### src/rtl/coin_acceptor.sv
// Coin sensor front end: 2-flop synchronisers, per-channel debounce, 2-entry coin FIFO, paced code output.
// Optional emitted-value tally register enabled by defining COIN_ACCEPTOR_TALLY_EN.
module coin_acceptor #(
    parameter int unsigned DEBOUNCE_CYCLES = 4,
    parameter int unsigned GAP_CYCLES      = 2
) (
    input  logic       clk,
    input  logic       rst,
    input  logic       coin5_raw,
    input  logic       coin10_raw,
    input  logic       enable,
    output logic [1:0] coin_code,
    output logic       reject
`ifdef COIN_ACCEPTOR_TALLY_EN
    ,
    output logic [7:0] tally
`endif
);

    typedef enum logic [1:0] {IDLE, EMIT, GAP} state_t;

    localparam logic [3:0] DEB_LAST = 4'(DEBOUNCE_CYCLES - 1);
    localparam logic [2:0] GAP_LAST = 3'(GAP_CYCLES - 1);

    // bit 0 = 5-unit channel, bit 1 = 10-unit channel
    logic [1:0] sync_m, sync_s, d, d_q, ev;
    logic [3:0] cnt [2];

    logic [1:0] mem;
    logic       wp, rp;
    logic [1:0] count, free;
    logic       head;

    logic       push5, push10, rej5, rej10, rej_pend;
    logic       pop, can_pop, gap_last;
    logic [2:0] gap_cnt;
    state_t     state, state_nxt;

    always_ff @(posedge clk or posedge rst) begin
        if (rst) begin
            sync_m <= '0;
            sync_s <= '0;
            d      <= '0;
            d_q    <= '0;
            cnt[0] <= '0;
            cnt[1] <= '0;
        end else begin
            sync_m <= {coin10_raw, coin5_raw};
            sync_s <= sync_m;
            d_q    <= d;
            for (int unsigned i = 0; i < 2; i++) begin
                if (sync_s[i] == d[i]) begin
                    cnt[i] <= '0;
                end else if (cnt[i] == DEB_LAST) begin
                    d[i]   <= sync_s[i];
                    cnt[i] <= '0;
                end else begin
                    cnt[i] <= cnt[i] + 4'd1;
                end
            end
        end
    end

    assign ev   = d & ~d_q;
    assign head = mem[rp];

    // A same-cycle pop counts as a free slot; the 5-unit coin claims space first.
    always_comb begin
        free   = 2'd2 - count + 2'(pop);
        push5  = ev[0] & enable & (free != 2'd0);
        push10 = ev[1] & enable & (free > 2'(push5));
        rej5   = ev[0] & ~push5;
        rej10  = ev[1] & ~push10;
    end

    always_ff @(posedge clk or posedge rst) begin
        if (rst) begin
            mem      <= '0;
            wp       <= 1'b0;
            rp       <= 1'b0;
            count    <= '0;
            rej_pend <= 1'b0;
            reject   <= 1'b0;
        end else begin
            if (push5)  mem[wp] <= 1'b0;
            if (push10) mem[wp ^ push5] <= 1'b1;
            wp       <= wp ^ (push5 ^ push10);
            rp       <= rp ^ pop;
            count    <= count + 2'(push5) + 2'(push10) - 2'(pop);
            rej_pend <= rej5 & rej10;
            reject   <= rej5 | rej10 | rej_pend;
        end
    end

    assign can_pop  = enable & (count != 2'd0);
    assign gap_last = (gap_cnt == GAP_LAST);

    // The last GAP cycle may pop directly so codes can repeat every 1+GAP_CYCLES cycles.
    always_comb begin
        state_nxt = state;
        pop       = 1'b0;
        unique case (state)
            IDLE: begin
                if (can_pop) begin
                    pop       = 1'b1;
                    state_nxt = EMIT;
                end
            end
            EMIT: state_nxt = GAP;
            GAP: begin
                if (gap_last) begin
                    if (can_pop) begin
                        pop       = 1'b1;
                        state_nxt = EMIT;
                    end else begin
                        state_nxt = IDLE;
                    end
                end
            end
            default: state_nxt = IDLE;
        endcase
    end

    always_ff @(posedge clk or posedge rst) begin
        if (rst) begin
            state     <= IDLE;
            gap_cnt   <= '0;
            coin_code <= '0;
        end else begin
            state     <= state_nxt;
            coin_code <= pop ? (head ? 2'd2 : 2'd1) : 2'd0;
            if (state != GAP)  gap_cnt <= '0;
            else if (!gap_last) gap_cnt <= gap_cnt + 3'd1;
        end
    end

`ifdef COIN_ACCEPTOR_TALLY_EN
    logic [8:0] tally_sum;
    assign tally_sum = {1'b0, tally} + {7'b0, coin_code};

    always_ff @(posedge clk or posedge rst) begin
        if (rst)                     tally <= '0;
        else if (coin_code != 2'd0)  tally <= tally_sum[8] ? 8'hFF : tally_sum[7:0];
    end
`endif

endmodule

### config.mk
export PLATFORM = ihp-sg13g2
export DESIGN_NAME = coin_acceptor
export DESIGN_NICKNAME = d
export VERILOG_FILES = /design/src/rtl/coin_acceptor.sv
export SDC_FILE = /design/constraint.sdc
export NUM_CORES = 1
export LEC_CHECK = 0
export ABC_AREA = 1
export BUFFER_PORTS_ARGS = -buffer_cell sg13g2_buf_2
export CAP_MARGIN = 20
export CELL_PAD_IN_SITES_DETAIL_PLACEMENT = 1
export CELL_PAD_IN_SITES_GLOBAL_PLACEMENT = 2
export CORE_MARGIN = 24
export CORE_UTILIZATION = 38
export CTS_BUF_LIST = sg13g2_buf_8
export DETAILED_ROUTE_END_ITERATION = 12
export HOLD_SLACK_MARGIN = 0.1
export PLACE_DENSITY = 0.91
export SYNTH_ARGS = -nofsm -noshare
export SYNTH_HDL_FRONTEND = slang
export SYNTH_SLANG_ARGS = --single-unit
### constraint.sdc
create_clock -name clk -period 1.3 [get_ports clk]
set_clock_uncertainty 0.2 [all_clocks]
set_input_delay 0.26 -clock clk [delete_from_list [all_inputs] [get_ports clk]]
set_output_delay 0.26 -clock clk [all_outputs]
set_load 0.02 [all_outputs]
==> reports/results.txt, run 1 <==
HP Class: register to register
fin crit period: 1420 ps
Rows: 20
Syn Area/Cell: 18.0 µm²
Nets: 193
Metal4 Wirelength: 21 µm
FF-to-FF setup slack: -120 ps
CTS tree: done
flops & latches, synth: 31
Netlist cell types: 17
buffer depth of the longest clock path: 2
Clk Latency, worst-skew pair: 170 ps
Initial Util: 40.1%
Post-Route WL: 4.05 mm
average wire per standard cell: 21.7 µm
worst-path fanout max: 5
setup TNS: -643 ps
worst path bufs/invs: 2
final setup fails: 7
top cells by area, synth: dfrbpq_1 (63%), nand2_1 (6.1%), xnor2_1 (5.4%), nor2_1 (4.5%), nand3_1 (3.8%)
synthesized instance count: 133
GRT overflow: 0
Final Cycle Share: 109%
worst IR drop on VDD: 6.95 mV
Crit Path Class: register to register
most common cell in the netlist: dfrbpq_1
Area Overhead vs Synth: 29.5%
DRT Metal2 WL: 2.50 mm
slowest stage cell, crit path: dfrbpq_2
share of post-route cells with drive strength above 1: 23.0%
clk sinks: 31
global-route usage over all layers: 3.87%
Pleak: 0.182 µW
first-pass GRT wire length: 6.70 mm
post-route worst setup slack: -118 ps
sequential fraction of the synthesis area: 63.3%
final-report hold violation count: 0
synthesized cell area: 0.00240 mm²
final cell utilization of the core: 51.9%
slew margin rel.: 91.3%
status: complete, but fails checks
RePlAce Congestion: 0.479
# Taps: 0
Metal3 wire len: 1.53 mm
1st-iter DRT viols: 26
design area: 0.00311 mm²
Crit path largest cell delay: 190 ps
Cell Area, Placed: 0.00267 mm²
unrepaired setup endpoints after global routing: yes
core area: 0.00599 mm²
Die Span Y: 127 µm
Synth Warn #: 1
crit path DAT: 1260 ps
top cell type's share of synthesized area: 63.3%
routed via count: 1,013
vias in the first global route: 1,127
synth cell count leaders: dfrbpq_1 (31), nand2_1 (20), inv_1 (15), nor2_1 (15), nand3_1 (10)
dpl ws: -247 ps
clock root cell: buf_8
post-synth top area cell: dfrbpq_1
H-Tree Depth: 3
# port buffers: 7
total CTS buffers: 9
Critical Path, Cell by Cell: inv_4, nand3_1, nand2_2, nand2_2, nand2_2, nand3_1, nand2_2, xnor2_1, inv_1, o21ai_1
drt drc: 0
Crit path top cell by count: nand2_2
violated checks: setup timing
Filler Cell Count: 402
n_diodes: 0
f_max: 0.705 GHz
syn nets: 138
Routed Antenna Nets: 0
largest net degree at the start of global routing: 9
ys flop type: dfrbpq_1
die span in x: 127 µm
# Max-Cap Violations: 0
Critical Path End Type: register
CP top delay family: simple AND/OR/NAND/NOR gates
pwr/cell area: 1160 mW/mm²
Clock transition at path regs: 20 ps
Min Hold Slack: 92.1 ps
drt pass-1 iters: 4
die area: 0.0162 mm²
Worst EP required: 1140 ps
Post-DP HPWL: 2.78 mm
worst slew pin tran: 219 ps
Max Transition Viols Final: 0
CP Launch Type: register
max-fanout violation count: 0
Vias/cell: 5.42
Top Ports: 8
initial antenna violation count: 0
logic make-up after synthesis:
family / after synthesis / synth area share [%]
and+or+nand+nor: 61 / 20.9
DFF: 31 / 63.3
buffers and inverters: 18 / 4.46
AOI/OAI and AO/OA: 13 / 5.14
xor gates and xnor gates: 9 / 5.45
muxes: 1 / 0.756
per-stage QoR:
step,total power (µW),std cells
6_report,3600,187
2_1_floorplan,2380,133
4_1_cts,3560,185
5_1_grt,3780,187
3_3_place_gp,2590,164
3_5_place_dp,2650,164
area by class of cell:
class	instances	area [µm²]	area share, %
repair buffers	44	439	14.1
multi-input cells	84	822	26.5
flip-flops and latches	31	1520	48.9
clock inverters	1	5.44	0.175
inverters	18	107	3.45
clock buffers	9	212	6.83
registers in the layout, indices dropped and copies added (netlist names):
name       count
cnt            8
coin_code      2
count          2
d              2
d_q            2
gap_cnt        3
mem            2
rej_pend       1
reject         1
rp             1
state          2
sync_m         2
sync_s         2
wp             1
what timing repair did:
item,in CTS,in global routing
endpoints found under the hold margin,7,0
pin swaps,5,7
setup buffers,5,5
setup endpoints to repair,7,7
gates resized for setup,8,6
hold buffers,7,0
layout by cell type, fill, tap and decap left out:
cell type	count
a21oi_1	5
a21oi_2	2
buf_1	25
buf_2	9
buf_4	1
buf_8	11
dfrbpq_1	30
dfrbpq_2	1
dlygate4sd3_1	7
inv_1	16
inv_2	2
inv_4	1
mux2_1	1
nand2_1	11
nand2_2	13
nand2b_1	2
nand3_1	10
nand3b_1	1
nor2_1	13
nor2_2	2
nor2b_1	2
nor2b_2	1
nor3_1	6
o21ai_1	6
xnor2_1	9
routing by layer:
metal | up-vias | global-route usage (%) | part of all wire [%]
Metal2 | 453 | 10.6 | 62
Metal1 | 556 | - | -
Metal5 | - | 0 | 0
Metal4 | 0 | 0 | 0.52
Metal3 | 4 | 5.45 | 38
final timing paths:
| check | depth (start not counted) | end | start |
|---|---|---|---|
| worst max-delay path | 10 | mem[1] | gap_cnt[2] |
| worst min-delay path | 1 | reject | rej_pend |
| worst max register to register | 10 | mem[1] | gap_cnt[2] |
| worst min register to register | 1 | reject | rej_pend |
| max in group asynchronous | 3 | gap_cnt[2] | rst |
| min in group asynchronous | 2 | d[1] | rst |
power breakdown:
part / total [µW] / switching (µW) / internal (µW)
Sequential: 1840 / 103 / 1740
Combinational: 985 / 520 / 465
Clock: 770 / 261 / 508
Total: 3600 / 884 / 2710
Power figures use the tool's default switching activity.
==> run 2, diff against run 1 <==
Settings changed: CELL_PAD_IN_SITES_DETAIL_PLACEMENT 1 to 2.
==> run 2 against run 1 <==
- the run still ends with setup timing unresolved
- power decreased by 0.41%
- final area decreased by 0.70%
- hold slack improved by 10 ps
- sequential cell count unchanged
- first-iteration DRC count increased by 81%
- worst setup slack got worse by 13 ps
- routed wire length increased by 8.2%
- largest power group unchanged
==> reports/results.txt, run 2 (same netlist as run 1, synthesis figures left out) <==
final setup fails: 7 (unchanged)
f_max: 0.699 GHz (-0.88%)
Clk Latency, worst-skew pair: 170 ps (about the same)
Final Cycle Share: 110% (+0.97 points)
largest reg by FF count: cnt
pwr/cell area: 1160 mW/mm² (+0.30%)
total CTS buffers: 9 (unchanged)
# Taps: 0 (unchanged)
clock root cell: buf_8
Die Span Y: 127 µm (unchanged)
n_diodes: 0 (unchanged)
max-fanout violation count: 0 (unchanged)
unrepaired setup endpoints after global routing: yes
worst r2r src: gap_cnt[2]
status: complete, but fails checks
Initial Util: 40.1% (unchanged)
# Max-Cap Violations: 0 (unchanged)
Nets: 192 (-0.52%)
CTS tree: done
multi-input logic area: 807 µm² (-1.8%)
1st-iter DRT viols: 47 (+81%)
post-route worst setup slack: -130 ps (-12.6 ps)
Largest register FFs: 8 (unchanged)
Metal4 Wirelength: 25 µm (+19%)
Pleak: 0.196 µW (+7.6%)
Post-Route WL: 4.38 mm (+8.2%)
die span in x: 127 µm (unchanged)
largest net degree at the start of global routing: 9 (unchanged)
Area Overhead vs Synth: 28.6%
worst path bufs/invs: 1 (-1)
Top Ports: 8 (unchanged)
design area: 0.00308 mm² (-0.70%)
commonest non-fill, non-tap cell in the layout: dfrbpq_1
CP Launch Type: register
vias in the first global route: 1,163 (+3.2%)
Endpoint, Worst Hold: cnt[2]
Hold Crit Start: cnt[2]
final-report hold violation count: 0 (unchanged)
RePlAce Congestion: 0.479 (unchanged)
Crit path top cell by count: nand2_2
drt drc: 0 (unchanged)
die area: 0.0162 mm² (unchanged)
Cell Area, Placed: 0.00267 mm² (unchanged)
Critical Path End Type: register
HP Class: register to register
core area: 0.00599 mm² (unchanged)
Top Registers: cnt: 8 flops, gap_cnt: 3 flops
Crit path largest cell delay: 190 ps (about the same)
leading cell types in the layout, fill and taps excluded: dfrbpq_1 (30), buf_1 (23), inv_1 (16), nand2_1 (14), nor2_1 (14)
initial antenna violation count: 0 (unchanged)
worst-path fanout max: 5 (unchanged)
first-pass GRT wire length: 7.21 mm (+7.6%)
routed via count: 1,022 (+0.89%)
H-Tree Depth: 3 (unchanged)
Metal3 wire len: 1.58 mm (+2.9%)
FF-to-FF setup slack: -130 ps (about the same)
clk sinks: 31 (unchanged)
Worst EP required: 1140 ps (about the same)
slowest stage cell, crit path: dfrbpq_2
Min Hold Slack: 102 ps (+10.2 ps)
Crit Path Class: register to register
worst reg2reg path depth: 12 (+2)
buffer depth of the longest clock path: 2 (unchanged)
overall power: 3580 µW (-0.41%)
global-route usage over all layers: 4.16% (+0.29 points)
Rows: 20 (unchanged)
share of post-route cells with drive strength above 1: 21.0% (-2.0 points)
Vias/cell: 5.49 (+1.4%)
setup TNS: -634 ps (+8.87 ps)
drt pass-1 iters: 4 (unchanged)
slew margin rel.: 90.3% (-0.97 points)
GRT overflow: 0 (unchanged)
final cell utilization of the core: 51.5% (-0.36 points)
average wire per standard cell: 23.6 µm (+8.8%)
Clock transition at path regs: 30 ps (about the same)
crit path DAT: 1270 ps (about the same)
Post-DP HPWL: 3.04 mm (+9.3%)
fin crit period: 1430 ps (+12.6 ps)
Filler Cell Count: 379 (-5.7%)
Critical Path, Cell by Cell: inv_4, nand3_1, nand2_2, nand2_2, nand2_2, nand3_1, nand2_2, nand2_2, nand2_2, nand2_2, a21oi_2, xnor2_1
CP top delay family: simple AND/OR/NAND/NOR gates
reg2reg end: count[1]
# port buffers: 7 (unchanged)
Max Transition Viols Final: 0 (unchanged)
worst IR drop on VDD: 9.96 mV (+43%)
DRT Metal2 WL: 2.78 mm (+11%)
Register Area: 0.00152 mm² (unchanged)
violated checks: setup timing
worst slew pin tran: 243 ps (+24.4 ps)
Routed Antenna Nets: 0 (unchanged)
Hold Crit Depth: 2 (+1)
## run 2: cell types whose count changed in the layout (fill, tap and decap cells not counted), sizes merged
| cell | delta |
|---|---|
| buf | -2 |
| dlygate4sd3 | +1 |
## run 2: per-stage QoR
| stage | std cells | worst slack, ps |
|---|---|---|
| after CTS | 185 | -120 |
| after detailed placement | 164 | -273 |
| after global placement | 164 | -144 |
| after global routing | 186 | -234 |
| after floorplan | 133 | -107 |
| final | 186 | -130 |
## run 2: area by class of cell
type                       instances  area share (%)
sequential                        31            49.3
multi-input combinational         84            26.2
timing repair buffer              43            14.0
clock buffer                       9            6.88
inverter                          18            3.47
clock inverter                     1           0.176
## run 2: power breakdown
part | switching (µW) | internal, µW
Sequential | 107 | 1740
Clock | 262 | 508
Combinational | 522 | 443
Total | 891 | 2690
## run 2: layer usage
layer | GRT usage, % | vias to the layer above | share of wire (%)
Metal5 | 0 | - | 0
Metal4 | 0 | 0 | 0.57
Metal3 | 5.94 | 6 | 36
Metal2 | 11.3 | 462 | 63
Metal1 | - | 554 | -
## run 2: worst register-to-register path, stage by stage, from the launching register on
cell and delay (ps):
dfrbpq_2 190, inv_4 20, nand3_1 110, nand2_2 70, nand2_2 90, nand2_2 50, nand3_1 140, nand2_2 100
nand2_2 60, nand2_2 50, nand2_2 70, a21oi_2 80, xnor2_1 90
## run 2: how the worst max path moves through the flow
stage | startpoint | cells after the start | to
final | gap_cnt[2] | 12 | count[1]
after floorplan | enable | 10 | count[0]
after global placement | enable | 11 | count[0]
after detailed placement | enable | 11 | count[1]
after global routing | gap_cnt[2] | 12 | count[1]
after CTS | gap_cnt[1] | 11 | count[0]
## run 2: repair_timing
item                                    in CTS  in global routing
endpoints found under the setup margin       7                  7
pin swaps                                    8                  5
gates resized for setup                      8                  2
setup buffers                                5                  2
hold endpoints to repair                     8                  0
hold buffers                                 8                  0
==> run 3, diff against run 2 <==
Settings changed: PLACE_DENSITY 0.91 to unset, PLACE_DENSITY_LB_ADDON set to 0.1.
==> run 3 against run 2 <==
- the flow still finishes with violations (setup timing)
- maximum frequency down 2.8%
- sequential cell count unchanged
- critical path depth rose by 1
- critical path type unchanged
==> reports/results.txt, run 3 (same netlist as run 1, synthesis figures left out) <==
Max Transition Viols Final: 0 (unchanged)
GR Util Metal3: 6.29% (+0.36 points)
Post-DP HPWL: 2.94 mm (-3.1%)
violated checks: setup timing
die area: 0.0162 mm² (unchanged)
Critical Path End Type: register
HP Class: register to register
vias in the first global route: 1,207 (+3.8%)
global-route usage over all layers: 4.31% (+0.15 points)
total CTS buffers: 9 (unchanged)
clk sinks: 31 (unchanged)
Crit Path Class: register to register
CTS tree: done
Initial Util: 40.1% (unchanged)
Final Cycle Share: 113% (+3.1 points)
# port buffers: 7 (unchanged)
Critical Path, Cell by Cell: inv_2, nand3_1, nand2_2, buf_1, buf_1, nand3_1, nand3_1, nand2_2, nand3_1, buf_4, nand2_2, nor2b_2, xnor2_1
Rows: 20 (unchanged)
largest net degree at the start of global routing: 9 (unchanged)
FF-to-FF setup slack: -170 ps (-40 ps)
GRT Metal2 Usage: 11.4% (+0.029 points)
first-pass GRT wire length: 7.55 mm (+4.7%)
Die Span Y: 127 µm (unchanged)
worst path bufs/invs: 4 (+3)
Post-Route WL: 4.38 mm (unchanged)
drt drc: 0 (unchanged)
routed via count: 1,025 (+0.29%)
core area: 0.00599 mm² (unchanged)
Nets: 195 (+1.6%)
final setup fails: 7 (unchanged)
fin crit period: 1470 ps (+40.6 ps)
busiest grt layer: Metal2
buffer depth of the longest clock path: 2 (unchanged)
Hold Crit Depth: 1 (-1)
largest reg by FF count: cnt
worst slew pin tran: 227 ps (-16.8 ps)
CP top delay family: simple AND/OR/NAND/NOR gates
Routed Antenna Nets: 0 (unchanged)
Pleak: 0.192 µW (-1.9%)
Top Ports: 8 (unchanged)
clock root cell: buf_8
leading cell types in the layout, fill and taps excluded: dfrbpq_1 (29), buf_1 (26), inv_1 (16), nand2_1 (14), nor2_1 (14)
slew margin rel.: 91.0% (+0.67 points)
crit path DAT: 1310 ps (+40 ps)
Worst path depth: 13 (+1)
Top Registers: cnt: 8 flops, gap_cnt: 3 flops
RePlAce Congestion: 0.500 (+4.4%)
status: complete, but fails checks
setup TNS: -732 ps (-97.9 ps)
share of post-route cells with drive strength above 1: 21.2% (+0.20 points)
initial antenna violation count: 0 (unchanged)
worst-path fanout max: 3 (-2)
drt pass-1 iters: 4 (unchanged)
unrepaired setup endpoints after global routing: yes
slowest stage cell, crit path: dfrbpq_2
1st-iter DRT viols: 22 (-53%)
max-fanout violation count: 0 (unchanged)
final-report hold violation count: 0 (unchanged)
overall power: 3610 µW (+0.87%)
GRT overflow: 0 (unchanged)
CP Launch Type: register
Clk Latency, worst-skew pair: 160 ps (about the same)
average wire per standard cell: 23.2 µm (-1.6%)
Vias/cell: 5.42 (-1.3%)
worst IR drop on VDD: 6.27 mV (-37%)
GR Util Metal4: 0.175% (+0.17 points)
Worst EP required: 1140 ps (about the same)
H-Tree Depth: 3 (unchanged)
worst reg2reg path depth: 13 (+1)
Clock transition at path regs: 20 ps (about the same)
f_max: 0.680 GHz (-2.8%)
Crit path top cell by count: nand3_1
# Max-Cap Violations: 0 (unchanged)
dpl ws: -267 ps (+5.58 ps)
die span in x: 127 µm (unchanged)
n_diodes: 0 (unchanged)
pwr/cell area: 1150 mW/mm² (-0.82%)
Area Overhead vs Synth: 30.8%
# Taps: 0 (unchanged)
Crit path largest cell delay: 180 ps (about the same)
post-route worst setup slack: -171 ps (-40.6 ps)
Largest register FFs: 8 (unchanged)
commonest non-fill, non-tap cell in the layout: dfrbpq_1
==> run 3: worst reg2reg max path: cells and delay by family, from the launching register on <==
| kind | cells | stage delay (ps) |
|---|---|---|
| xor gates and xnor gates | 1 | 90 |
| DFF | 1 | 180 |
| buffers and inverters | 4 | 270 |
| and+or+nand+nor | 8 | 600 |
==> run 3: power breakdown <==
part / switching [µW] / internal (µW)
Clock: 258 / 508
Sequential: 97.8 / 1740
Combinational: 532 / 476
==> run 3: per-layer routing <==
metal   wire [µm]  vias up
Metal3       1720       14
Metal2       2530      448
Metal1          -      563
Metal4        130        0
Metal5          0        -
==> run 3: area by class of cell <==
| type | instances | area [µm²] |
|---|---|---|
| multi-input combinational | 84 | 807 |
| inverter | 18 | 107 |
| clock buffer | 9 | 212 |
| timing repair buffer | 46 | 483 |
| sequential | 31 | 1520 |
| fill | 383 | 2850 |
| clock inverter | 1 | 5.44 |
==> run 3: timing repair <==
action | 4_1_cts | 5_1_grt
resized for setup | 11 | 2
endpoints found under the setup margin | 7 | 10
endpoints found under the hold margin | 8 | 0
hold buffers | 8 | 0
pin swaps | 5 | 5
setup buffers | 11 | 3
==> run 3: path summary, 6_finish.rpt <==
check,start,end
max in group asynchronous,rst,gap_cnt[1]
worst min register to register,rp,rp
min in group asynchronous,rst,cnt[3]
worst max-delay path,gap_cnt[1],count[0]
worst min-delay path,rp,rp
worst max register to register,gap_cnt[1],count[0]
==> run 3: stage by stage <==
step | cell area [µm²] | cells | util [%] | hold WS, ps
5_1_grt | 3140 | 189 | 52.4 | 112
2_1_floorplan | 2410 | 133 | - | -16.4
3_3_place_gp | 2690 | 165 | 44.9 | -13.3
3_5_place_dp | 2690 | 165 | 44.9 | -12.6
4_1_cts | 3180 | 194 | 53.1 | 102
6_report | 3140 | 189 | 52.4 | 95.2
